This design was run with modified .lib files in place of the original ASAP7 PDK's. Gate delays, capacitances and power were changed (see the excerpt below), so these are not the results of the original ASAP7. The PDK's .lef, .gds and wire RC files are unchanged.

### src/rtl/core_ctrl_pkg.sv
// Shared types for the core run controller.
// State encoding, halt causes and default widths.
package core_ctrl_pkg;

  localparam int CNT_W_DEF   = 32;
  localparam int RST_CYC_DEF = 2;
  localparam int PC_W        = 32;

  typedef enum logic [1:0] {
    ST_IDLE  = 2'd0,
    ST_RESET = 2'd1,
    ST_RUN   = 2'd2,
    ST_HALT  = 2'd3
  } run_state_t;

  typedef logic [1:0] hcause_t;

  localparam hcause_t HC_NONE    = 2'd0;
  localparam hcause_t HC_ECALL   = 2'd1;
  localparam hcause_t HC_EBREAK  = 2'd2;
  localparam hcause_t HC_TIMEOUT = 2'd3;

  function automatic int rst_len(input int n);
    return (n < 1) ? 1 : n;
  endfunction

endpackage

### src/rtl/run_cycle_cnt.sv
// Saturating, enable-gated run cycle counter.
// o_nxt is the value the counter takes on the next enabled edge.
module run_cycle_cnt #(
  parameter int W = 32
) (
  input  logic         i_clk,
  input  logic         i_rst_n,
  input  logic         i_clr,
  input  logic         i_en,
  output logic [W-1:0] o_cnt,
  output logic [W-1:0] o_nxt
);

  logic [W-1:0] r_cnt;

  assign o_nxt = (&r_cnt) ? r_cnt : r_cnt + W'(1);
  assign o_cnt = r_cnt;

  // clear on launch, advance on enabled run cycles
  always_ff @(posedge i_clk or negedge i_rst_n) begin
    if (!i_rst_n)  r_cnt <= '0;
    else if (i_clr) r_cnt <= '0;
    else if (i_en)  r_cnt <= o_nxt;
  end

endmodule

### src/rtl/core_run_ctrl.sv
// Core run controller: reset sequencing, run, halt capture.
// Optional single-step ports with CORE_RUN_CTRL_STEP_EN.
module core_run_ctrl
  import core_ctrl_pkg::*;
#(
  parameter int RST_CYCLES = RST_CYC_DEF,
  parameter int CNT_W      = CNT_W_DEF
) (
  input  logic             clk,
  input  logic             rst,
  input  logic             start,
  input  logic             clear,
  input  logic [CNT_W-1:0] timeout_limit,
  input  logic             ecall_pulse,
  input  logic             ebreak_pulse,
  input  logic [PC_W-1:0]  pc,
  output logic             core_rst,
  output logic             core_en,
  output logic             busy,
  output logic             done,
  output logic [1:0]       halt_cause,
  output logic [PC_W-1:0]  halt_pc,
  output logic [CNT_W-1:0] cycle_cnt
`ifdef CORE_RUN_CTRL_STEP_EN
  ,
  input  logic             step,
  input  logic             step_mode
`endif
);

  localparam int RC = rst_len(RST_CYCLES);
  localparam int RW = $clog2(RC + 1);
  localparam logic [RW-1:0] RC_LAST = RW'(RC - 1);

  run_state_t       r_state;
  run_state_t       w_state_nxt;
  logic [RW-1:0]    r_rcnt;
  hcause_t          r_cause;
  logic [PC_W-1:0]  r_hpc;
  logic [CNT_W-1:0] w_nxt;
  logic [CNT_W-1:0] w_cnt;
  logic             w_step_ok;
  logic             w_adv;
  logic             w_launch;
  logic             w_hit_to;
  logic             w_halt;
  hcause_t          w_cause;

`ifdef CORE_RUN_CTRL_STEP_EN
  assign w_step_ok = step_mode ? step : 1'b1;
`else
  assign w_step_ok = 1'b1;
`endif

  assign w_adv    = (r_state == ST_RUN) && w_step_ok;
  assign w_launch = (r_state == ST_IDLE) && start;
  assign w_hit_to = w_adv && (timeout_limit != '0)
                  && (w_nxt == timeout_limit);
  assign w_halt   = w_adv && (ecall_pulse || ebreak_pulse || w_hit_to);

  run_cycle_cnt #(.W(CNT_W)) u_cnt (
    .i_clk   (clk),
    .i_rst_n (rst),
    .i_clr   (w_launch),
    .i_en    (w_adv),
    .o_cnt   (w_cnt),
    .o_nxt   (w_nxt)
  );

  // halt cause priority: ebreak, ecall, timeout
  always_comb begin
    w_cause = HC_NONE;
    if (ebreak_pulse)     w_cause = HC_EBREAK;
    else if (ecall_pulse) w_cause = HC_ECALL;
    else if (w_hit_to)    w_cause = HC_TIMEOUT;
  end

  // state register
  always_ff @(posedge clk or negedge rst) begin
    if (!rst) r_state <= ST_IDLE;
    else      r_state <= w_state_nxt;
  end

  // next-state decode
  always_comb begin
    w_state_nxt = r_state;
    unique case (r_state)
      ST_IDLE:  if (start) w_state_nxt = ST_RESET;
      ST_RESET: if (r_rcnt == RC_LAST) w_state_nxt = ST_RUN;
      ST_RUN:   if (w_halt) w_state_nxt = ST_HALT;
      ST_HALT:  if (clear) w_state_nxt = ST_IDLE;
      default:  w_state_nxt = ST_IDLE;
    endcase
  end

  // core reset hold counter
  always_ff @(posedge clk or negedge rst) begin
    if (!rst)                     r_rcnt <= '0;
    else if (r_state != ST_RESET) r_rcnt <= '0;
    else if (r_rcnt != RC_LAST)   r_rcnt <= r_rcnt + RW'(1);
  end

  // halt capture; cleared on launch, kept through clear
  always_ff @(posedge clk or negedge rst) begin
    if (!rst) begin
      r_cause <= HC_NONE;
      r_hpc   <= '0;
    end else if (w_launch) begin
      r_cause <= HC_NONE;
      r_hpc   <= '0;
    end else if (w_halt) begin
      r_cause <= w_cause;
      r_hpc   <= pc;
    end
  end

  assign core_rst   = (r_state == ST_IDLE) || (r_state == ST_RESET);
  assign core_en    = w_adv;
  assign busy       = (r_state == ST_RESET) || (r_state == ST_RUN);
  assign done       = (r_state == ST_HALT);
  assign halt_cause = r_cause;
  assign halt_pc    = r_hpc;
  assign cycle_cnt  = w_cnt;

endmodule
### config.mk
export PLATFORM = asap7
export DESIGN_NAME = core_run_ctrl
export DESIGN_NICKNAME = d
export VERILOG_FILES = /design/src/rtl/core_ctrl_pkg.sv /design/src/rtl/run_cycle_cnt.sv /design/src/rtl/core_run_ctrl.sv
export SDC_FILE = /design/constraint.sdc
export NUM_CORES = 1
export LEC_CHECK = 0
export BUFFER_PORTS_ARGS = -buffer_cell BUFx2_ASAP7_75t_R
export CELL_PAD_IN_SITES_DETAIL_PLACEMENT = 1
export CELL_PAD_IN_SITES_GLOBAL_PLACEMENT = 1
export CORE_AREA = 2.5 2.5 16.3 16.5
export CORNER = TC
export DETAILED_ROUTE_END_ITERATION = 8
export DIE_AREA = 0 0 18.8 19
export GPL_ROUTABILITY_DRIVEN = 0
export GPL_TIMING_DRIVEN = 1
export HOLD_SLACK_MARGIN = 6.0
export PLACE_DENSITY = 0.84
export SKIP_LAST_GASP = 1
export SLEW_MARGIN = 20
export SYNTH_ARGS = -nofsm -noshare
export SYNTH_HDL_FRONTEND = slang
export SYNTH_SLANG_ARGS = --single-unit
export TC_NLDM_LIB_FILES = /design/modified/asap7sc7p5t_AO_RVT_TT_nldm_211120.lib /design/modified/asap7sc7p5t_INVBUF_RVT_TT_nldm_220122.lib /design/modified/asap7sc7p5t_OA_RVT_TT_nldm_211120.lib /design/modified/asap7sc7p5t_SIMPLE_RVT_TT_nldm_211120.lib /design/modified/asap7sc7p5t_SEQ_RVT_TT_nldm_220123.lib
### constraint.sdc
# times in ps, capacitances in fF
create_clock -name clk -period 1010 [get_ports clk]
set_clock_uncertainty 15 [all_clocks]
set_input_delay 202 -clock clk [delete_from_list [all_inputs] [get_ports clk]]
set_output_delay 202 -clock clk [all_outputs]
set_load 5 [all_outputs]
### asap7_excerpts/config.mk
# Some lines of asap7/config.mk
# A value set with ?= is a default, which the design's own settings replace.
export DONT_USE_CELLS          = *x1p*_ASAP7* *xp*_ASAP7*
export DONT_USE_CELLS          += SDF* ICG*
export MIN_ROUTING_LAYER       ?= M2
export MIN_CLK_ROUTING_LAYER   ?= M4
export MAX_ROUTING_LAYER       ?= M7
### asap7_excerpts/tech.lef
# Some lines of asap7/lef/asap7_tech_1x_201209.lef
LAYER M1
  TYPE ROUTING ;
  DIRECTION VERTICAL ;
  PITCH 0.036 ;
  WIDTH 0.018 ;
END M1
LAYER M2
  TYPE ROUTING ;
  DIRECTION HORIZONTAL ;
  WIDTH 0.018 ;
  PITCH 0.045 0.036 ;
END M2
LAYER M3
  TYPE ROUTING ;
  DIRECTION VERTICAL ;
  PITCH 0.036 ;
  WIDTH 0.018 ;
END M3
LAYER M4
  TYPE ROUTING ;
  DIRECTION HORIZONTAL ;
  PITCH 0.048 ;
  WIDTH 0.024 ;
END M4
LAYER M5
  TYPE ROUTING ;
  DIRECTION VERTICAL ;
  PITCH 0.048 ;
  WIDTH 0.024 ;
END M5
LAYER M6
  TYPE ROUTING ;
  DIRECTION HORIZONTAL ;
  PITCH 0.064 ;
  WIDTH 0.032 ;
END M6
LAYER M7
  TYPE ROUTING ;
  DIRECTION VERTICAL ;
  PITCH 0.064 ;
  WIDTH 0.032 ;
  TYPE ROUTING ;
  DIRECTION VERTICAL ;
END M7
# Some lines of asap7/lef/asap7sc7p5t_28_R_1x_220121a.lef
SITE asap7sc7p5t
  CLASS CORE ;
  SIZE 0.054 BY 0.270 ;
END asap7sc7p5t
### asap7_excerpts/setRC.tcl
# Some lines of asap7/setRC.tcl
# Resistance in kohm and capacitance in fF, per um of wire. Final timing uses extracted values instead.
set_layer_rc -layer M2 -resistance 4.62311E-02 -capacitance 1.84542E-01
set_layer_rc -layer M3 -resistance 3.63251E-02 -capacitance 1.53955E-01
set_layer_rc -layer M4 -resistance 2.03083E-02 -capacitance 1.89434E-01
set_layer_rc -layer M5 -resistance 1.93005E-02 -capacitance 1.71593E-01
set_layer_rc -layer M6 -resistance 1.18619E-02 -capacitance 1.76146E-01
set_layer_rc -layer M7 -resistance 1.25311E-02 -capacitance 1.47030E-01
set_wire_rc -signal -resistance 3.23151E-02 -capacitance 1.73323E-01
set_wire_rc -clock -resistance 5.13971E-02 -capacitance 1.44549E-01
### asap7_excerpts/modified/cells.lib
/* modified .lib: these are not the original PDK's values */
/* Excerpt of the modified library that the flow read. It holds, for a selection of cell families,
   the type with the most total area after synthesis of run 1. It also covers part of the worst
   setup path after synthesis of run 1. Some of that path's arcs have their delay table, with only
   the index points near the path's slews and loads. Further tables are examples, with their first
   few index points only. All files have the units and conditions of the first. Everything else is
   left out. */
/* /design/modified/asap7sc7p5t_AO_RVT_TT_nldm_211120.lib (modified) */
library (asap7sc7p5t_AO_RVT_TT_nldm_211120) {
  delay_model : table_lookup;
  capacitive_load_unit (1,ff);
  leakage_power_unit : "1pW";
  time_unit : "1ps";
  voltage_unit : "1V";
  nom_voltage : 0.7;
  lu_table_template (delay_template_7x7_x1) {
    variable_1 : input_net_transition;
    variable_2 : total_output_net_capacitance;
  }
  power_lut_template (power_template_7x7_x1) {
    variable_1 : input_transition_time;
    variable_2 : total_output_net_capacitance;
  }
  cell (AO21x1_ASAP7_75t_R) {
    area : 0.08748;
    leakage_power () {
      value : 139.533;
    }
    pin (Y) {
      direction : output;
      function : "(A1 * A2) + (B)";
      max_capacitance : 46.08;
      internal_power () {
        related_pin : "B";
        when : "(!A1 * !A2)";
        rise_power (power_template_7x7_x1) {
          index_1 ("5, 10");
          index_2 ("0.72, 1.44");
          values ( \
            "0.0515467, 0.0536143", \
            "0.0494251, 0.0513759" \
          );
        }
      }
    }
    pin (A1) {
      direction : input;
      capacitance : 0.717272;
      rise_capacitance : 0.717272;
      fall_capacitance : 0.706248;
    }
    pin (A2) {
      direction : input;
      capacitance : 0.735326;
      rise_capacitance : 0.735326;
      fall_capacitance : 0.734797;
    }
    pin (B) {
      direction : input;
      capacitance : 0.736251;
      rise_capacitance : 0.728218;
      fall_capacitance : 0.736251;
    }
  }
  cell (AOI211x1_ASAP7_75t_R) {
    area : 0.17496;
    pin (Y) {
      direction : output;
      function : "(!A1 * !B * !C) + (!A2 * !B * !C)";
      max_capacitance : 46.08;
      timing () {
        related_pin : "A1";
        timing_sense : negative_unate;
        timing_type : combinational;
        cell_rise (delay_template_7x7_x1) {
          index_1 ("40, 80, 160");
          index_2 ("0.72, 1.44");
          values ( \
            "24.5903, 30.5091", \
            "29.6356, 36.6966", \
            "35.756, 44.7256" \
          );
        }
      }
    }
    pin (A1) {
      direction : input;
      capacitance : 1.05954;
      rise_capacitance : 1.04924;
      fall_capacitance : 1.05954;
    }
    pin (A2) {
      direction : input;
      capacitance : 1.16752;
      rise_capacitance : 1.14716;
      fall_capacitance : 1.16752;
    }
    pin (B) {
      direction : input;
      capacitance : 1.13607;
      rise_capacitance : 1.11838;
      fall_capacitance : 1.13607;
    }
    pin (C) {
      direction : input;
      capacitance : 1.24381;
      rise_capacitance : 1.24381;
      fall_capacitance : 1.24293;
    }
  }
}
/* /design/modified/asap7sc7p5t_INVBUF_RVT_TT_nldm_220122.lib (modified) */
library (asap7sc7p5t_INVBUF_RVT_TT_nldm_211120) {
  lu_table_template (delay_template_7x7_x1) {
    variable_1 : input_net_transition;
    variable_2 : total_output_net_capacitance;
  }
  cell (BUFx2_ASAP7_75t_R) {
    area : 0.0729;
    leakage_power () {
      value : 147.34;
    }
    pin (Y) {
      direction : output;
      function : "A";
      max_capacitance : 92.16;
      timing () {
        related_pin : "A";
        timing_sense : positive_unate;
        timing_type : combinational;
        cell_fall (delay_template_7x7_x1) {
          index_1 ("10, 20");
          index_2 ("5.76, 11.52, 23.04");
          values ( \
            "31.3369, 41.9835, 62.7399", \
            "35.2171, 45.9758, 66.722" \
          );
        }
      }
    }
    pin (A) {
      direction : input;
      capacitance : 0.78539;
      rise_capacitance : 0.78539;
      fall_capacitance : 0.785318;
    }
  }
  cell (INVx1_ASAP7_75t_R) {
    area : 0.04374;
    leakage_power () {
      value : 91.5743;
    }
    pin (Y) {
      direction : output;
      function : "!A";
      max_capacitance : 46.08;
      timing () {
        related_pin : "A";
        timing_sense : negative_unate;
        timing_type : combinational;
        cell_rise (delay_template_7x7_x1) {
          index_1 ("5, 10");
          index_2 ("0.72, 1.44, 2.88");
          values ( \
            "12.1566, 17.3206, 27.4129", \
            "15.3109, 20.444, 30.4707" \
          );
        }
      }
    }
    pin (A) {
      direction : input;
      capacitance : 0.805906;
      rise_capacitance : 0.805906;
      fall_capacitance : 0.805541;
    }
  }
}
/* /design/modified/asap7sc7p5t_OA_RVT_TT_nldm_211120.lib (modified) */
library (asap7sc7p5t_OA_RVT_TT_nldm_211120) {
  lu_table_template (delay_template_7x7_x1) {
    variable_1 : input_net_transition;
    variable_2 : total_output_net_capacitance;
  }
  cell (OA21x2_ASAP7_75t_R) {
    area : 0.10206;
    pin (Y) {
      direction : output;
      function : "(A1 * B) + (A2 * B)";
      max_capacitance : 92.16;
      timing () {
        related_pin : "A2";
        timing_sense : positive_unate;
        timing_type : combinational;
        cell_fall (delay_template_7x7_x1) {
          index_1 ("20, 40");
          index_2 ("2.88, 5.76, 11.52");
          values ( \
            "59.3287, 70.0635, 88.9415", \
            "70.6209, 81.4011, 100.169" \
          );
        }
      }
    }
    pin (A1) {
      direction : input;
      capacitance : 0.721089;
      rise_capacitance : 0.711288;
      fall_capacitance : 0.721089;
    }
    pin (A2) {
      direction : input;
      capacitance : 0.760358;
      rise_capacitance : 0.759101;
      fall_capacitance : 0.760358;
    }
    pin (B) {
      direction : input;
      capacitance : 0.74445;
      rise_capacitance : 0.74445;
      fall_capacitance : 0.734644;
    }
  }
  cell (OAI21x1_ASAP7_75t_R) {
    area : 0.11664;
    leakage_power () {
      value : 263.36;
    }
    pin (Y) {
      direction : output;
      function : "(!A1 * !A2) + (!B)";
      max_capacitance : 46.08;
    }
    pin (A1) {
      direction : input;
      capacitance : 1.44612;
      rise_capacitance : 1.44612;
      fall_capacitance : 1.42617;
    }
    pin (A2) {
      direction : input;
      capacitance : 1.23825;
      rise_capacitance : 1.23825;
      fall_capacitance : 1.23815;
    }
    pin (B) {
      direction : input;
      capacitance : 1.6259;
      rise_capacitance : 1.62312;
      fall_capacitance : 1.6259;
    }
  }
}
/* /design/modified/asap7sc7p5t_SIMPLE_RVT_TT_nldm_211120.lib (modified) */
library (asap7sc7p5t_SIMPLE_RVT_TT_nldm_211120) {
  lu_table_template (delay_template_7x7_x1) {
    variable_1 : input_net_transition;
    variable_2 : total_output_net_capacitance;
  }
  power_lut_template (power_template_7x7_x1) {
    variable_1 : input_transition_time;
    variable_2 : total_output_net_capacitance;
  }
  cell (AND2x2_ASAP7_75t_R) {
    area : 0.08748;
    pin (Y) {
      direction : output;
      function : "(A * B)";
      max_capacitance : 92.16;
      timing () {
        related_pin : "B";
        timing_sense : positive_unate;
        timing_type : combinational;
        cell_fall (delay_template_7x7_x1) {
          index_1 ("40, 80");
          index_2 ("1.44, 2.88, 5.76");
          values ( \
            "32.3742, 35.7329, 41.2907", \
            "41.9282, 45.5063, 51.385" \
          );
        }
      }
    }
    pin (A) {
      direction : input;
      capacitance : 0.473659;
      rise_capacitance : 0.473659;
      fall_capacitance : 0.460701;
    }
    pin (B) {
      direction : input;
      capacitance : 0.515796;
      rise_capacitance : 0.515504;
      fall_capacitance : 0.515796;
    }
  }
  cell (AND3x1_ASAP7_75t_R) {
    area : 0.08748;
    leakage_power () {
      value : 109.828;
    }
    pin (Y) {
      direction : output;
      function : "(A * B * C)";
      max_capacitance : 46.08;
    }
    pin (A) {
      direction : input;
      capacitance : 0.57796;
      rise_capacitance : 0.57732;
      fall_capacitance : 0.57796;
    }
    pin (B) {
      direction : input;
      capacitance : 0.541955;
      rise_capacitance : 0.541955;
      fall_capacitance : 0.530279;
    }
    pin (C) {
      direction : input;
      capacitance : 0.541244;
      rise_capacitance : 0.541244;
      fall_capacitance : 0.528491;
    }
  }
  cell (NAND3x1_ASAP7_75t_R) {
    area : 0.16038;
    leakage_power () {
      value : 263.219;
    }
    pin (Y) {
      direction : output;
      function : "(!A) + (!B) + (!C)";
      max_capacitance : 46.08;
      timing () {
        related_pin : "A";
        timing_sense : negative_unate;
        timing_type : combinational;
        cell_rise (delay_template_7x7_x1) {
          index_1 ("5, 10");
          index_2 ("0.72, 1.44");
          values ( \
            "10.4, 13.8158", \
            "12.1534, 15.5887" \
          );
        }
      }
      internal_power () {
        related_pin : "C";
        rise_power (power_template_7x7_x1) {
          index_1 ("5, 10");
          index_2 ("0.72, 1.44");
          values ( \
            "0.393056, 0.393017", \
            "0.385621, 0.387475" \
          );
        }
      }
    }
    pin (A) {
      direction : input;
      capacitance : 1.53936;
      rise_capacitance : 1.53806;
      fall_capacitance : 1.53936;
    }
    pin (B) {
      direction : input;
      capacitance : 1.49979;
      rise_capacitance : 1.49979;
      fall_capacitance : 1.43653;
    }
    pin (C) {
      direction : input;
      capacitance : 1.43752;
      rise_capacitance : 1.43752;
      fall_capacitance : 1.36829;
    }
  }
  cell (NOR2x1_ASAP7_75t_R) {
    area : 0.08748;
    leakage_power () {
      value : 130.48;
    }
    pin (Y) {
      direction : output;
      function : "(!A * !B)";
      max_capacitance : 46.08;
      timing () {
        related_pin : "A";
        timing_sense : negative_unate;
        timing_type : combinational;
        cell_rise (delay_template_7x7_x1) {
          index_1 ("5, 10, 20");
          index_2 ("0.72, 1.44");
          values ( \
            "15.7635, 20.5287", \
            "18.3173, 23.1201", \
            "22.372, 27.7164" \
          );
        }
      }
    }
    pin (A) {
      direction : input;
      capacitance : 1.31178;
      rise_capacitance : 1.2625;
      fall_capacitance : 1.31178;
    }
    pin (B) {
      direction : input;
      capacitance : 1.33251;
      rise_capacitance : 1.33251;
      fall_capacitance : 1.32927;
    }
  }
  cell (OR3x1_ASAP7_75t_R) {
    area : 0.08748;
    leakage_power () {
      value : 121.507;
    }
    pin (Y) {
      direction : output;
      function : "(A) + (B) + (C)";
      max_capacitance : 46.08;
    }
    pin (A) {
      direction : input;
      capacitance : 0.745301;
      rise_capacitance : 0.745301;
      fall_capacitance : 0.742659;
    }
    pin (B) {
      direction : input;
      capacitance : 0.696858;
      rise_capacitance : 0.682596;
      fall_capacitance : 0.696858;
    }
    pin (C) {
      direction : input;
      capacitance : 0.697218;
      rise_capacitance : 0.681626;
      fall_capacitance : 0.697218;
    }
  }
  cell (OR4x1_ASAP7_75t_R) {
    area : 0.10206;
    pin (Y) {
      direction : output;
      function : "(A) + (B) + (C) + (D)";
      max_capacitance : 46.08;
      timing () {
        related_pin : "B";
        timing_sense : positive_unate;
        timing_type : combinational;
        cell_fall (delay_template_7x7_x1) {
          index_1 ("20, 40");
          index_2 ("0.72, 1.44");
          values ( \
            "55.5537, 61.5742", \
            "62.4218, 68.422" \
          );
        }
      }
    }
    pin (A) {
      direction : input;
      capacitance : 0.751181;
      rise_capacitance : 0.751181;
      fall_capacitance : 0.746547;
    }
    pin (B) {
      direction : input;
      capacitance : 0.695337;
      rise_capacitance : 0.681753;
      fall_capacitance : 0.695337;
    }
    pin (C) {
      direction : input;
      capacitance : 0.690199;
      rise_capacitance : 0.676657;
      fall_capacitance : 0.690199;
    }
    pin (D) {
      direction : input;
      capacitance : 0.714712;
      rise_capacitance : 0.699038;
      fall_capacitance : 0.714712;
    }
  }
  cell (TIEHIx1_ASAP7_75t_R) {
    area : 0.04374;
    leakage_power () {
      value : 1.45554;
    }
    pin (H) {
      direction : output;
      function : "1";
    }
  }
  cell (XNOR2x2_ASAP7_75t_R) {
    area : 0.16038;
    leakage_power () {
      value : 421.036;
    }
    pin (Y) {
      direction : output;
      function : "(A * B) + (!A * !B)";
      max_capacitance : 92.16;
      timing () {
        related_pin : "A";
        timing_sense : positive_unate;
        timing_type : combinational;
        when : "B";
        cell_rise (delay_template_7x7_x1) {
          index_1 ("5, 10");
          index_2 ("1.44, 2.88, 5.76");
          values ( \
            "32.6224, 38.1279, 47.5826", \
            "34.3424, 39.8472, 49.3038" \
          );
        }
      }
    }
    pin (A) {
      direction : input;
      capacitance : 1.21582;
      rise_capacitance : 1.21049;
      fall_capacitance : 1.21582;
    }
    pin (B) {
      direction : input;
      capacitance : 1.17544;
      rise_capacitance : 1.17544;
      fall_capacitance : 1.04471;
    }
  }
}
/* /design/modified/asap7sc7p5t_SEQ_RVT_TT_nldm_220123.lib (modified) */
library (asap7sc7p5t_SEQ_RVT_TT_nldm_220123) {
  lu_table_template (delay_template_7x7) {
    variable_1 : input_net_transition;
    variable_2 : total_output_net_capacitance;
  }
  power_lut_template (passive_power_template_7x1) {
    variable_1 : input_transition_time;
  }
  cell (DFFASRHQNx1_ASAP7_75t_R) {
    area : 0.37908;
    leakage_power () {
      value : 536.712;
    }
    pin (QN) {
      direction : output;
      function : "IQN";
      max_capacitance : 46.08;
      timing () {
        related_pin : "CLK";
        timing_sense : non_unate;
        timing_type : rising_edge;
        cell_fall (delay_template_7x7) {
          index_1 ("5, 10");
          index_2 ("1.44, 2.88, 5.76");
          values ( \
            "89.5248, 103.513, 124.194", \
            "92.1812, 106.176, 126.857" \
          );
        }
      }
    }
    pin (CLK) {
      direction : input;
      capacitance : 0.55085;
      rise_capacitance : 0.55085;
      fall_capacitance : 0.548704;
      internal_power () {
        when : "(!D * !RESETN * !SETN * !QN)";
        rise_power (passive_power_template_7x1) {
          index_1 ("5, 10");
          values ( \
            "0.216281, 0.213927" \
          );
        }
      }
    }
    pin (D) {
      direction : input;
      capacitance : 0.668398;
      rise_capacitance : 0.668398;
      fall_capacitance : 0.664918;
    }
    pin (RESETN) {
      direction : input;
      capacitance : 0.88035;
      rise_capacitance : 0.88035;
      fall_capacitance : 0.877416;
    }
    pin (SETN) {
      direction : input;
      capacitance : 1.28455;
      rise_capacitance : 1.28192;
      fall_capacitance : 1.28455;
    }
    ff (IQN,IQNN) {
      clear : "!SETN";
      clocked_on : "CLK";
      next_state : "!D";
      preset : "!RESETN";
    }
  }
}
Results with the modified .lib:
; ---- The excerpt's cells in the synthesized netlist of run 1
[synth_cells_by_type]
columns = lib_cell, count, total_area_um2
row1 = DFFASRHQNx1, 70, 26.536
row2 = AO21x1, 68, 5.949
row3 = NAND3x1, 34, 5.453
row4 = XNOR2x2, 29, 4.651
row5 = INVx1, 85, 3.718
row6 = OR3x1, 35, 3.062
row7 = OAI21x1, 22, 2.566
row8 = NOR2x1, 24, 2.100
row9 = BUFx2, 28, 2.041
row10 = OR4x1, 20, 2.041
row11 = AND3x1, 23, 2.012
row12 = AND2x2, 20, 1.750
row13 = OA21x2, 15, 1.531
row14 = AOI211x1, 7, 1.225
row15 = TIEHIx1, 1, 0.044
row16 = types not in the excerpt (23), 150, 17.875
row17 = all cells, 631, 82.552

; ---- Worst setup path after synthesis of run 1, arc by arc
; OpenSTA, ideal clock, no wires.
[synth_path_start]
path_kind = reg2reg
launch_clock_arrival_ps = 0.0
[synth_arcs]
columns = lib_cell, pins, edge_in_out, input_slew_ps, load_cap_fF, cell_delay_ps, t_out_ps
row1 = DFFASRHQNx1, CLK -> QN, rise -> fall, 0.0, 5.54, 119.9, 119.9
row2 = OR3x1, A -> Y, fall -> fall, 84.8, 3.29, 82.0, 202.0
row3 = OR4x2, D -> Y, fall -> fall, 45.0, 5.90, 96.0, 297.9
row4 = OR2x2, A -> Y, fall -> fall, 50.4, 0.79, 47.5, 345.4
row5 = BUFx2, A -> Y, fall -> fall, 17.1, 7.10, 36.6, 382.0
row6 = OA21x2, A2 -> Y, fall -> fall, 30.9, 5.24, 74.3, 456.3
row7 = AND2x2, B -> Y, fall -> fall, 45.0, 0.75, 31.9, 488.2
row8 = OR4x1, A -> Y, fall -> fall, 9.4, 0.69, 47.8, 536.0
row9 = OR4x1, C -> Y, fall -> fall, 20.6, 0.70, 57.7, 593.7
row10 = OR4x1, B -> Y, fall -> fall, 20.6, 0.64, 55.1, 648.8
row11 = OR5x1, E -> Y, fall -> fall, 20.0, 2.49, 86.2, 735.0
row12 = AOI211x1, A1 -> Y, fall -> rise, 42.7, 0.67, 24.5, 759.5
[synth_capture]
t_arrival_ps = 759.5
required_time_ps = 954.7
setup_slack_ps = 195.2

Results with the modified .lib:
==> results by group, run 1 <==
STA
  – Worst rel slew slack: 20.7%
  – Max Slew Vio Count: 0
  – RSZ-0062 raised after global routing: no
  – Final worst path period need: 951 ps
  – Worst-margin pin slew: 254 ps
  – Fin crit share: 94.1%
  – Hold WS: 88.7 ps
  – Final setup fails: 0
  – Setup TNS: 0 ps
  – Fmax: 1050 MHz
  – Fin. Hold Viols: 0

Die
  – Boundary pin count: 140
  – Initial Util: 43.7%
  – Die width: 18.8 um
  – Core area: 189 um2
  – FP Rows: 51
  – Height of the die: 19 um
  – Die area: 357 um2

Routing
  – Drt first-iter violations: 233
  – Remaining antenna violation count after routing: 0
  – Number of detailed-route iterations in the first pass: 4
  – Vias: 7015
  – Drt via density: 7.53
  – Routed WL: 2580 um
  – Post-route DRC violation count: 0
  – Avg WL per Cell: 2.77 um

Flow run
  – Max_cap viols: 0

Finish
  – Area growth, synth to finish: 20.0%
  – Nets: 895
  – Commonest non-fill, non-tap cell in the layout: BUFx2
  – Post-Layout Cell Count: 932
  – Ratio of cells with drive above 1 in the final layout: 32.3%
  – Most frequent cells in the layout: BUFx2 (138), INVx1 (84), DFFASRHQNx1 (70), TIEHIx1 (70), AO21x1 (68)
  – # fillers: 1385
  – Antenna cells: 0
  – Util after Layout: 52.5%

Clock network
  – CTS root buf: BUFx4
  – CTS tree: built
  – CTS clk-pin slew, worst paths: 32 ps
  – Total CTS buffers: 9
  – Post-CTS Resized: 0
  – CTS sink count: 70
  – Clock Path Buffers: 2
  – Total setup buffers inserted after CTS: 0
  – Worst skew pair latency: 79 ps
  – H-tree depth: 3
  – Hold_buf cts: 0

Power and ir drop
  – Leak: 106 nW
  – Peak supply drop: 0.00123 V
  – PwrDens: 3730 nW/um2

Synth
  – Area of the mapped netlist: 82.6 um2
  – Synthesis-stage register bit count: 70
  – Post-Syn Instances: 631
  – Ys flop type: DFFASRHQNx1
  – Post-synthesis cell type count: 38
  – YS warnings: 1
  – Mean Syn Cell Area: 0.131 um2
  – Ys async rst share: 100%
  – Sequential share of the synthesized area: 32.1%

Hold path
  – Min-delay worst type: reg2reg

Worst setup path
  – Worst setup SP type: flop
  – Worst EP arrival: 979 ps
  – Critical-path maximum fanout: 56
  – Nature of the critical path endpoint: flop
  – Kind of critical path: reg2reg
  – Worst EP required: 1039 ps

Global routing
  – First-pass GRT wire length: 3760 um
  – Vias in the first global route: 6552
  – Overflow after GRT: 0
  – Largest net degree at the start of global routing: 93
  – GRT Total Usage: 8.41%

Placement
  – Cell Count Post-Placement: 916
  – Hpwl dp: 2060 um
  – Port Buffers: 139

Status
  – Outcome: complete, no violations
[flip-flops by register name, indices dropped and copies added (netlist names)]
signal       flops
r_rcnt           2
halt_pc         32
r_state          2
halt_cause       2
u_cnt.o_cnt     32
[cell usage after synthesis, types with 2 or more instances]
master | count | area share, %
NAND3x1 | 34 | 6.6
AND4x1 | 8 | 0.99
OA211x2 | 2 | 0.28
XOR2x2 | 12 | 2.3
NOR2x1 | 24 | 2.5
NOR3x1 | 3 | 0.58
BUFx3 | 6 | 0.64
OR2x2 | 13 | 1.4
OA22x2 | 2 | 0.35
INVx1 | 85 | 4.5
OR4x1 | 20 | 2.5
OR3x1 | 35 | 3.7
NAND2x1 | 20 | 2.1
AO32x1 | 9 | 1.3
AOI22x1 | 3 | 0.53
XNOR2x2 | 29 | 5.6
OA31x2 | 2 | 0.53
AO31x2 | 3 | 0.85
AOI21x1 | 40 | 5.7
AO21x1 | 68 | 7.2
BUFx2 | 28 | 2.5
AND3x1 | 23 | 2.4
OA21x2 | 15 | 1.9
OAI22x1 | 3 | 0.53
DFFASRHQNx1 | 70 | 32
AND5x1 | 4 | 0.57
OR5x1 | 12 | 1.7
AOI211x1 | 7 | 1.5
OAI21x1 | 22 | 3.1
AND2x2 | 20 | 2.1
AO221x1 | 2 | 0.35
[cell families (layout without fill, tap and decap cells)]
| logic type | count (synthesis) | after routing | share of synthesized area, % |
|---|---|---|---|
| simple gates | 220 | 220 | 27.9 |
| compound gates | 179 | 179 | 24.2 |
| buf+inv | 120 | 250 | 7.79 |
| flops | 70 | 70 | 32.1 |
| xor+xnor | 41 | 41 | 7.97 |
| other cells | 1 | 70 | 0.0530 |
[worst max-delay path, cell delays in order (launching register included)]
cell and delay, ps:
DFFASRHQNx1 142, OR4x1 96, OR2x2 73, OR4x1 116
OA21x2 98, OA21x2 67, OA211x2 68, AND5x1 34
AO31x2 50, BUFx24 53, AO21x1 50, AOI21x1 20
[report_power, final]
part           switching [mW]  internal [mW]  total [mW]
clock                  0.0382         0.0147      0.0529
sequential             0.0250         0.0706      0.0956
combinational           0.164         0.0577       0.222
[path summary, 6_finish.rpt]
check | start | end | slack, ps | depth (start not counted)
max | u_cnt.o_cnt[4] | halt_pc[20] | 59 | 11
min | r_rcnt[0] | r_rcnt[1] | 89 | 1
max reg2reg | u_cnt.o_cnt[4] | halt_pc[20] | 59 | 11
min reg2reg | r_rcnt[0] | r_rcnt[1] | 89 | 1
max in group asynchronous | rst | u_cnt.o_cnt[7] | 738 | 2
min in group asynchronous | rst | halt_pc[20] | 99 | 1
[through the flow]
step                power, mW  worst slack [ps]  instance area, um2
floorplan               0.272               195                85.6
global placement        0.314               124                97.3
detailed placement      0.319               102                97.3
CTS                     0.372              91.0                99.1
global route            0.385              57.1                99.1
finish                  0.370              59.5                99.1
[cell type report]
cell class / count / area (um2) / share of cell area (%)
multi-input cells: 440 / 49.5 / 50.0
flip-flops and latches: 70 / 26.5 / 26.8
repair buffers: 149 / 11.4 / 11.5
inverters: 85 / 3.76 / 3.80
tie cells: 70 / 3.06 / 3.09
well taps: 102 / 2.97 / 3.00
clock buffers: 12 / 1.44 / 1.46
clock inverters: 4 / 0.335 / 0.338
[layer usage]
metal | GRT usage (%) | vias to the layer above | wire (um)
M1 | - | 2518 | -
M2 | 17.5 | 3908 | 858
M3 | 16.6 | 496 | 1220
M4 | 3.59 | 93 | 350
M5 | 3.39 | 0 | 145
M6 | 0 | 0 | 0
M7 | 0 | - | 0
(Power assumes the default switching activity.)
==> run 2: changes to the inputs <==
CELL_PAD_IN_SITES_GLOBAL_PLACEMENT = 2   (was 1)
CORE_AREA = 2.5 2.5 17.8 18   (was 2.5 2.5 16.3 16.5)
DIE_AREA = 0 0 20.3 20.5   (was 0 0 18.8 19)
Results with the modified .lib:
==> run 2 against run 1 <==
Cell count up 1.5%. Power is 1.8% higher. Worst setup slack better by 24 ps. Critical path depth is the same. Via count fell by 1.9%. Critical endpoint unchanged. Largest cell class unchanged.
==> results by group, run 2 (synthesized netlist as in run 1, its figures left out) <==
Status
  – Outcome: complete, no violations (unchanged)

STA
  – Worst-margin pin slew: 263 ps (was 254 ps)
  – Final worst path period need: 926 ps (was 951 ps)
  – Worst rel slew slack: 18.0% (was 20.7%)
  – Fin crit share: 91.7% (was 94.1%)
  – Final setup fails: 0 (unchanged)
  – Setup TNS: 0 ps (unchanged)
  – RSZ-0062 raised after global routing: no (unchanged)
  – Final WS setup: 83.9 ps (was 59.5 ps)
  – Max Slew Vio Count: 0 (unchanged)
  – Fmax: 1080 MHz (was 1050 MHz)
  – Hold WS: 85.2 ps (was 88.7 ps)
  – Fin. Hold Viols: 0 (unchanged)

Power and ir drop
  – Psw: 233 uW (was 227 uW)
  – Switch share: 61.9% (was 61.3%)
  – Clock power frac: 15.8% (was 14.3%)
  – Gate power share: 59.1% (was 59.9%)
  – Sequential share of power: 25.1% (was 25.8%)
  – Leak: 107 nW (was 106 nW)
  – Peak supply drop: 0.00142 V (was 0.00123 V)
  – Pwr Total: 377 uW (was 370 uW)
  – Internal power: 144 uW (was 143 uW)
  – PwrDens: 3780 nW/um2 (was 3730 nW/um2)

Clock network
  – CTS clk-pin slew, worst paths: 35 ps (was 32 ps)
  – Total CTS buffers: 9 (unchanged)
  – Worst skew pair latency: 81 ps (was 79 ps)
  – Total setup buffers inserted after CTS: 0 (unchanged)
  – Post-CTS Resized: 0 (unchanged)
  – CTS tree: built (unchanged)
  – CTS sink count: 70 (unchanged)
  – CTS root buf: BUFx4 (unchanged)
  – Clock Path Buffers: 2 (unchanged)
  – H-tree depth: 3 (unchanged)
  – Hold_buf cts: 0 (unchanged)

Hold path
  – Min-delay worst type: reg2reg (unchanged)

Global routing
  – GRT Total Usage: 7.44% (was 8.41%)
  – First-pass GRT wire length: 3860 um (was 3760 um)
  – Overflow after GRT: 0 (unchanged)
  – Vias in the first global route: 6484 (was 6552)
  – Largest net degree at the start of global routing: 85 (was 93)

Finish
  – Area growth, synth to finish: 20.8% (was 20.0%)
  – Nets: 899 (was 895)
  – Most frequent cells in the layout: BUFx2 (138), INVx1 (84), DFFASRHQNx1 (70), TIEHIx1 (70), AO21x1 (68) (unchanged)
  – Ratio of cells with drive above 1 in the final layout: 32.6% (was 32.3%)
  – Post-route design area: 99.7 um2 (was 99.1 um2)
  – Commonest non-fill, non-tap cell in the layout: BUFx2 (unchanged)
  – Antenna cells: 0 (unchanged)

Routing
  – Avg WL per Cell: 2.77 um (about the same)
  – Drt via density: 7.27 (was 7.53)
  – Remaining antenna violation count after routing: 0 (unchanged)
  – Routed WL: 2620 um (was 2580 um)
  – Drt first-iter violations: 239 (was 233)
  – Vias: 6881 (was 7015)
  – Post-route DRC violation count: 0 (unchanged)
  – Number of detailed-route iterations in the first pass: 4 (unchanged)

Die
  – Initial Util: 35.9% (was 43.7%)
  – Core area: 230 um2 (was 189 um2)
  – Boundary pin count: 140 (unchanged)
  – Height of the die: 20.5 um (was 19 um)
  – FP Rows: 56 (was 51)
  – Die area: 416 um2 (was 357 um2)
  – Die width: 20.3 um (was 18.8 um)

Worst setup path
  – Worst EP arrival: 957 ps (was 979 ps)
  – Nature of the critical path endpoint: flop (unchanged)
  – Reg2reg setup slack: 84 ps (was 59 ps)
  – Worst setup SP type: flop (unchanged)
  – Kind of critical path: reg2reg (unchanged)
  – Critical-path maximum fanout: 29 (was 56)
  – Worst EP required: 1041 ps (was 1039 ps)

Placement
  – Port Buffers: 139 (unchanged)
  – Placed Area: 97.6 um2 (was 97.3 um2)
  – Hpwl dp: 2090 um (was 2060 um)
  – Placement Setup Slack: 103 ps (was 102 ps)

Flow run
  – Max_cap viols: 0 (unchanged)
run 2: worst max-delay path: stages (launching register included):
cell	delay [ps]
DFFASRHQNx1	142
OR4x1	95
OR2x2	73
OR4x1	118
OA21x2	100
OA21x2	68
OA211x2	68
AND5x1	35
AO31x2	35
BUFx3	62
AO21x1	50
AOI21x1	19
run 2: metrics by stage:
stage	util (%)	cells
global route	43.3	946
floorplan	-	700
global placement	42.4	930
CTS	43.3	946
detailed placement	42.4	930
finish	43.3	946
run 2: worst paths after layout:
check / start / to / depth (start not counted)
max reg2reg: u_cnt.o_cnt[4] / halt_pc[20] / 11
max: u_cnt.o_cnt[4] / halt_pc[20] / 11
min: r_rcnt[0] / r_rcnt[1] / 1
min in group asynchronous: rst / halt_pc[19] / 1
min reg2reg: r_rcnt[0] / r_rcnt[1] / 1
max in group asynchronous: rst / u_cnt.o_cnt[2] / 2
run 2: layout make-up:
class	count	area [um2]
clock buffers	10	1.24
flip-flops and latches	70	26.5
tie cells	70	3.06
repair buffers	153	11.4
fillers	1513	131
clock inverters	6	0.860
inverters	85	3.76
multi-input cells	440	49.5
well taps	112	3.27
run 2: layer usage:
metal / GRT usage, % / up-vias / routed length (um) / share of wire (%)
M1: - / 2526 / - / -
M2: 16.6 / 3839 / 1010 / 38
M3: 14.1 / 427 / 1180 / 45
M4: 3.20 / 83 / 301 / 11
M5: 2.49 / 4 / 123 / 4.7
M6: 0 / 2 / 3 / 0.11
M7: 0 / - / 1 / 0.038
run 2: power groups by stage:
| stage | logic [mW] | clock network, mW | registers (mW) |
|---|---|---|---|
| 2_1_floorplan | 0.178 | 0 | 0.0940 |
| 3_3_place_gp | 0.222 | 0 | 0.0957 |
| 3_5_place_dp | 0.224 | 0 | 0.0963 |
| 4_1_cts | 0.225 | 0.0606 | 0.0946 |
| 5_1_grt | 0.234 | 0.0637 | 0.0964 |
| 6_report | 0.223 | 0.0595 | 0.0946 |
==> run 3: changes to the inputs <==
PLACE_DENSITY = 0.81   (was 0.84)
Results with the modified .lib:
==> run 3 against run 2 <==
Sequential power hardly changed. Cell count is 0.53% higher. Die area stayed put. First-iteration DRC count is 42% lower. Worst setup slack worse by 29 ps. Global-route usage is 0.21 points higher. Critical path depth stayed put. Register-to-register slack worse by 29 ps. Wire length is 2.9% higher. Critical endpoint is now halt_pc[12]. Largest cell class unchanged. Largest power group unchanged.
==> results by group, run 3 (synthesized netlist as in run 1, its figures left out) <==
Finish
  – Area growth, synth to finish: 22.0% (was 20.8%)
  – Ratio of cells with drive above 1 in the final layout: 33.0% (was 32.6%)
  – Nets: 904 (was 899)
  – Most frequent cells in the layout: BUFx2 (138), INVx1 (84), DFFASRHQNx1 (70), TIEHIx1 (70), AO21x1 (68) (unchanged)
  – Antenna cells: 0 (unchanged)
  – Commonest non-fill, non-tap cell in the layout: BUFx2 (unchanged)

Hold path
  – Hold path startpoint: r_rcnt[0] (unchanged)
  – Min-delay worst type: reg2reg (unchanged)
  – Hold EP: r_rcnt[1] (unchanged)
  – Hold Path Depth: 1 (unchanged)

Global routing
  – First-pass GRT wire length: 3970 um (was 3860 um)
  – GRT Total Usage: 7.64% (was 7.44%)
  – Largest net degree at the start of global routing: 90 (was 85)
  – Vias in the first global route: 6631 (was 6484)
  – Overflow after GRT: 0 (unchanged)

Clock network
  – Worst skew pair latency: 81 ps (about the same)
  – Clock Path Buffers: 2 (unchanged)
  – Total CTS buffers: 9 (unchanged)
  – CTS root buf: BUFx4 (unchanged)
  – Post-CTS Resized: 0 (unchanged)
  – CTS sink count: 70 (unchanged)
  – H-tree depth: 3 (unchanged)
  – Total setup buffers inserted after CTS: 0 (unchanged)
  – Hold_buf cts: 0 (unchanged)
  – CTS tree: built (unchanged)
  – CTS clk-pin slew, worst paths: 34 ps (was 35 ps)

Worst setup path
  – Kind of critical path: reg2reg (unchanged)
  – Nature of the critical path endpoint: flop (unchanged)
  – Worst EP required: 1040 ps (was 1041 ps)
  – Reg2reg setup slack: 55 ps (was 84 ps)
  – Critical-path maximum fanout: 17 (was 29)
  – Reg2reg end: halt_pc[12] (was halt_pc[20])
  – Worst path slowest cell: DFFASRHQNx1 (unchanged)
  – Worst setup SP type: flop (unchanged)
  – Worst EP arrival: 985 ps (was 957 ps)
  – Crit path buf inv count: 1 (unchanged)
  – CP top delay family: compound AO/OA/AOI/OAI gates (unchanged)
  – R2R depth: 11 (unchanged)
  – R2R Path Start: u_cnt.o_cnt[4] (unchanged)
  – Critical-path cell list: OR4x1 > OR2x2 > OR4x1 > OA21x2 > OA21x2 > OA211x2 > AND5x1 > AO31x2 > BUFx3 > AO21x1 > AOI21x1 (unchanged)
  – Max incr delay on CP: 144 ps (was 142 ps)

Placement
  – Placement Setup Slack: 80.8 ps (was 103 ps)
  – Port Buffers: 139 (unchanged)
  – Hpwl dp: 2140 um (was 2090 um)

STA
  – Worst-margin pin slew: 225 ps (was 263 ps)
  – Final WS setup: 55.3 ps (was 83.9 ps)
  – Fin crit share: 94.5% (was 91.7%)
  – Setup TNS: 0 ps (unchanged)
  – Worst rel slew slack: 29.8% (was 18.0%)
  – Fmax: 1050 MHz (was 1080 MHz)
  – Final worst path period need: 955 ps (was 926 ps)
  – RSZ-0062 raised after global routing: no (unchanged)
  – Fin. Hold Viols: 0 (unchanged)
  – Final setup fails: 0 (unchanged)
  – Max Slew Vio Count: 0 (unchanged)

Die
  – Core area: 230 um2 (unchanged)
  – Height of the die: 20.5 um (unchanged)
  – Initial Util: 35.9% (unchanged)
  – Boundary pin count: 140 (unchanged)
  – Die width: 20.3 um (unchanged)
  – FP Rows: 56 (unchanged)
  – Die area: 416 um2 (unchanged)

Routing
  – Post-route DRC violation count: 0 (unchanged)
  – Drt first-iter violations: 138 (was 239)
  – Number of detailed-route iterations in the first pass: 3 (was 4)
  – Remaining antenna violation count after routing: 0 (unchanged)
  – Avg WL per Cell: 2.83 um (was 2.77 um)
  – Vias: 7001 (was 6881)
  – Drt via density: 7.36 (was 7.27)
  – Routed WL: 2700 um (was 2620 um)

Power and ir drop
  – Peak supply drop: 0.00116 V (was 0.00142 V)
  – Leak: 110 nW (was 107 nW)
  – PwrDens: 3750 nW/um2 (was 3780 nW/um2)
  – Pwr Total: 378 uW (was 377 uW)

Status
  – Outcome: complete, no violations (unchanged)

Flow run
  – Max_cap viols: 0 (unchanged)
run 3: cell count changes in the layout (fill, tap and decap cells not counted):
cell | before | now
BUFx24 | 0 | 2
BUFx3 | 14 | 15
BUFx6f | 1 | 3
BUFx8 | 0 | 1
CKINVDCx6p67 | 1 | 0
INVx3 | 0 | 2
INVx4 | 2 | 3
INVx5 | 3 | 0
run 3: layout make-up:
cell class	instances	area, um2
Clock inverter	5	0.437
Timing Repair Buffer	158	12.7
Tie cell	70	3.06
Inverter	85	3.76
Clock buffer	11	1.41
Multi-Input combinational cell	440	49.5
Fill cell	1563	130
Sequential cell	70	26.5
Tap cell	112	3.27
run 3: per-layer routing:
metal / track usage, % / up-vias / wire length, um
M1: - / 2536 / -
M2: 16.4 / 4008 / 1020
M3: 15.3 / 382 / 1260
M4: 3.30 / 75 / 284
M5: 2.19 / 0 / 127
M6: 0 / 0 / 0
M7: 0 / - / 0
run 3: power by group:
part	switching, mW	internal (mW)
Sequential	0.0239	0.0705
Clock	0.0410	0.0154
Combinational	0.166	0.0609
run 3: worst max path at each step:
stage / from / end / slack [ps] / cells past startpoint
2_1_floorplan: u_cnt.o_cnt[24] / halt_cause[1] / 195 / 11
3_3_place_gp: u_cnt.o_cnt[4] / halt_pc[12] / 104 / 11
3_5_place_dp: u_cnt.o_cnt[4] / halt_pc[14] / 81 / 11
4_1_cts: u_cnt.o_cnt[4] / halt_pc[12] / 67 / 11
5_1_grt: u_cnt.o_cnt[4] / halt_pc[12] / 42 / 11
6_report: u_cnt.o_cnt[4] / halt_pc[12] / 55 / 11
run 3: worst register-to-register path: stages, from the launching register on:
cell and delay [ps]:
DFFASRHQNx1 144, OR4x1 97, OR2x2 73, OR4x1 119
OA21x2 102, OA21x2 69, OA211x2 69, AND5x1 33
AO31x2 64, BUFx3 73, AO21x1 42, AOI21x1 18
run 3: through the flow:
| step | utilization [%] | cell area, um2 | hold slack (ps) | instances |
|---|---|---|---|---|
| after detailed placement | 42.6 | 98.0 | 88.4 | 933 |
| after global placement | 42.6 | 98.0 | 85.9 | 933 |
| final | 43.7 | 101 | 87.1 | 951 |
| after global routing | 43.7 | 101 | 85.3 | 951 |
| after floorplan | - | 85.6 | 82.9 | 700 |
| after CTS | 43.4 | 99.8 | 86.5 | 949 |
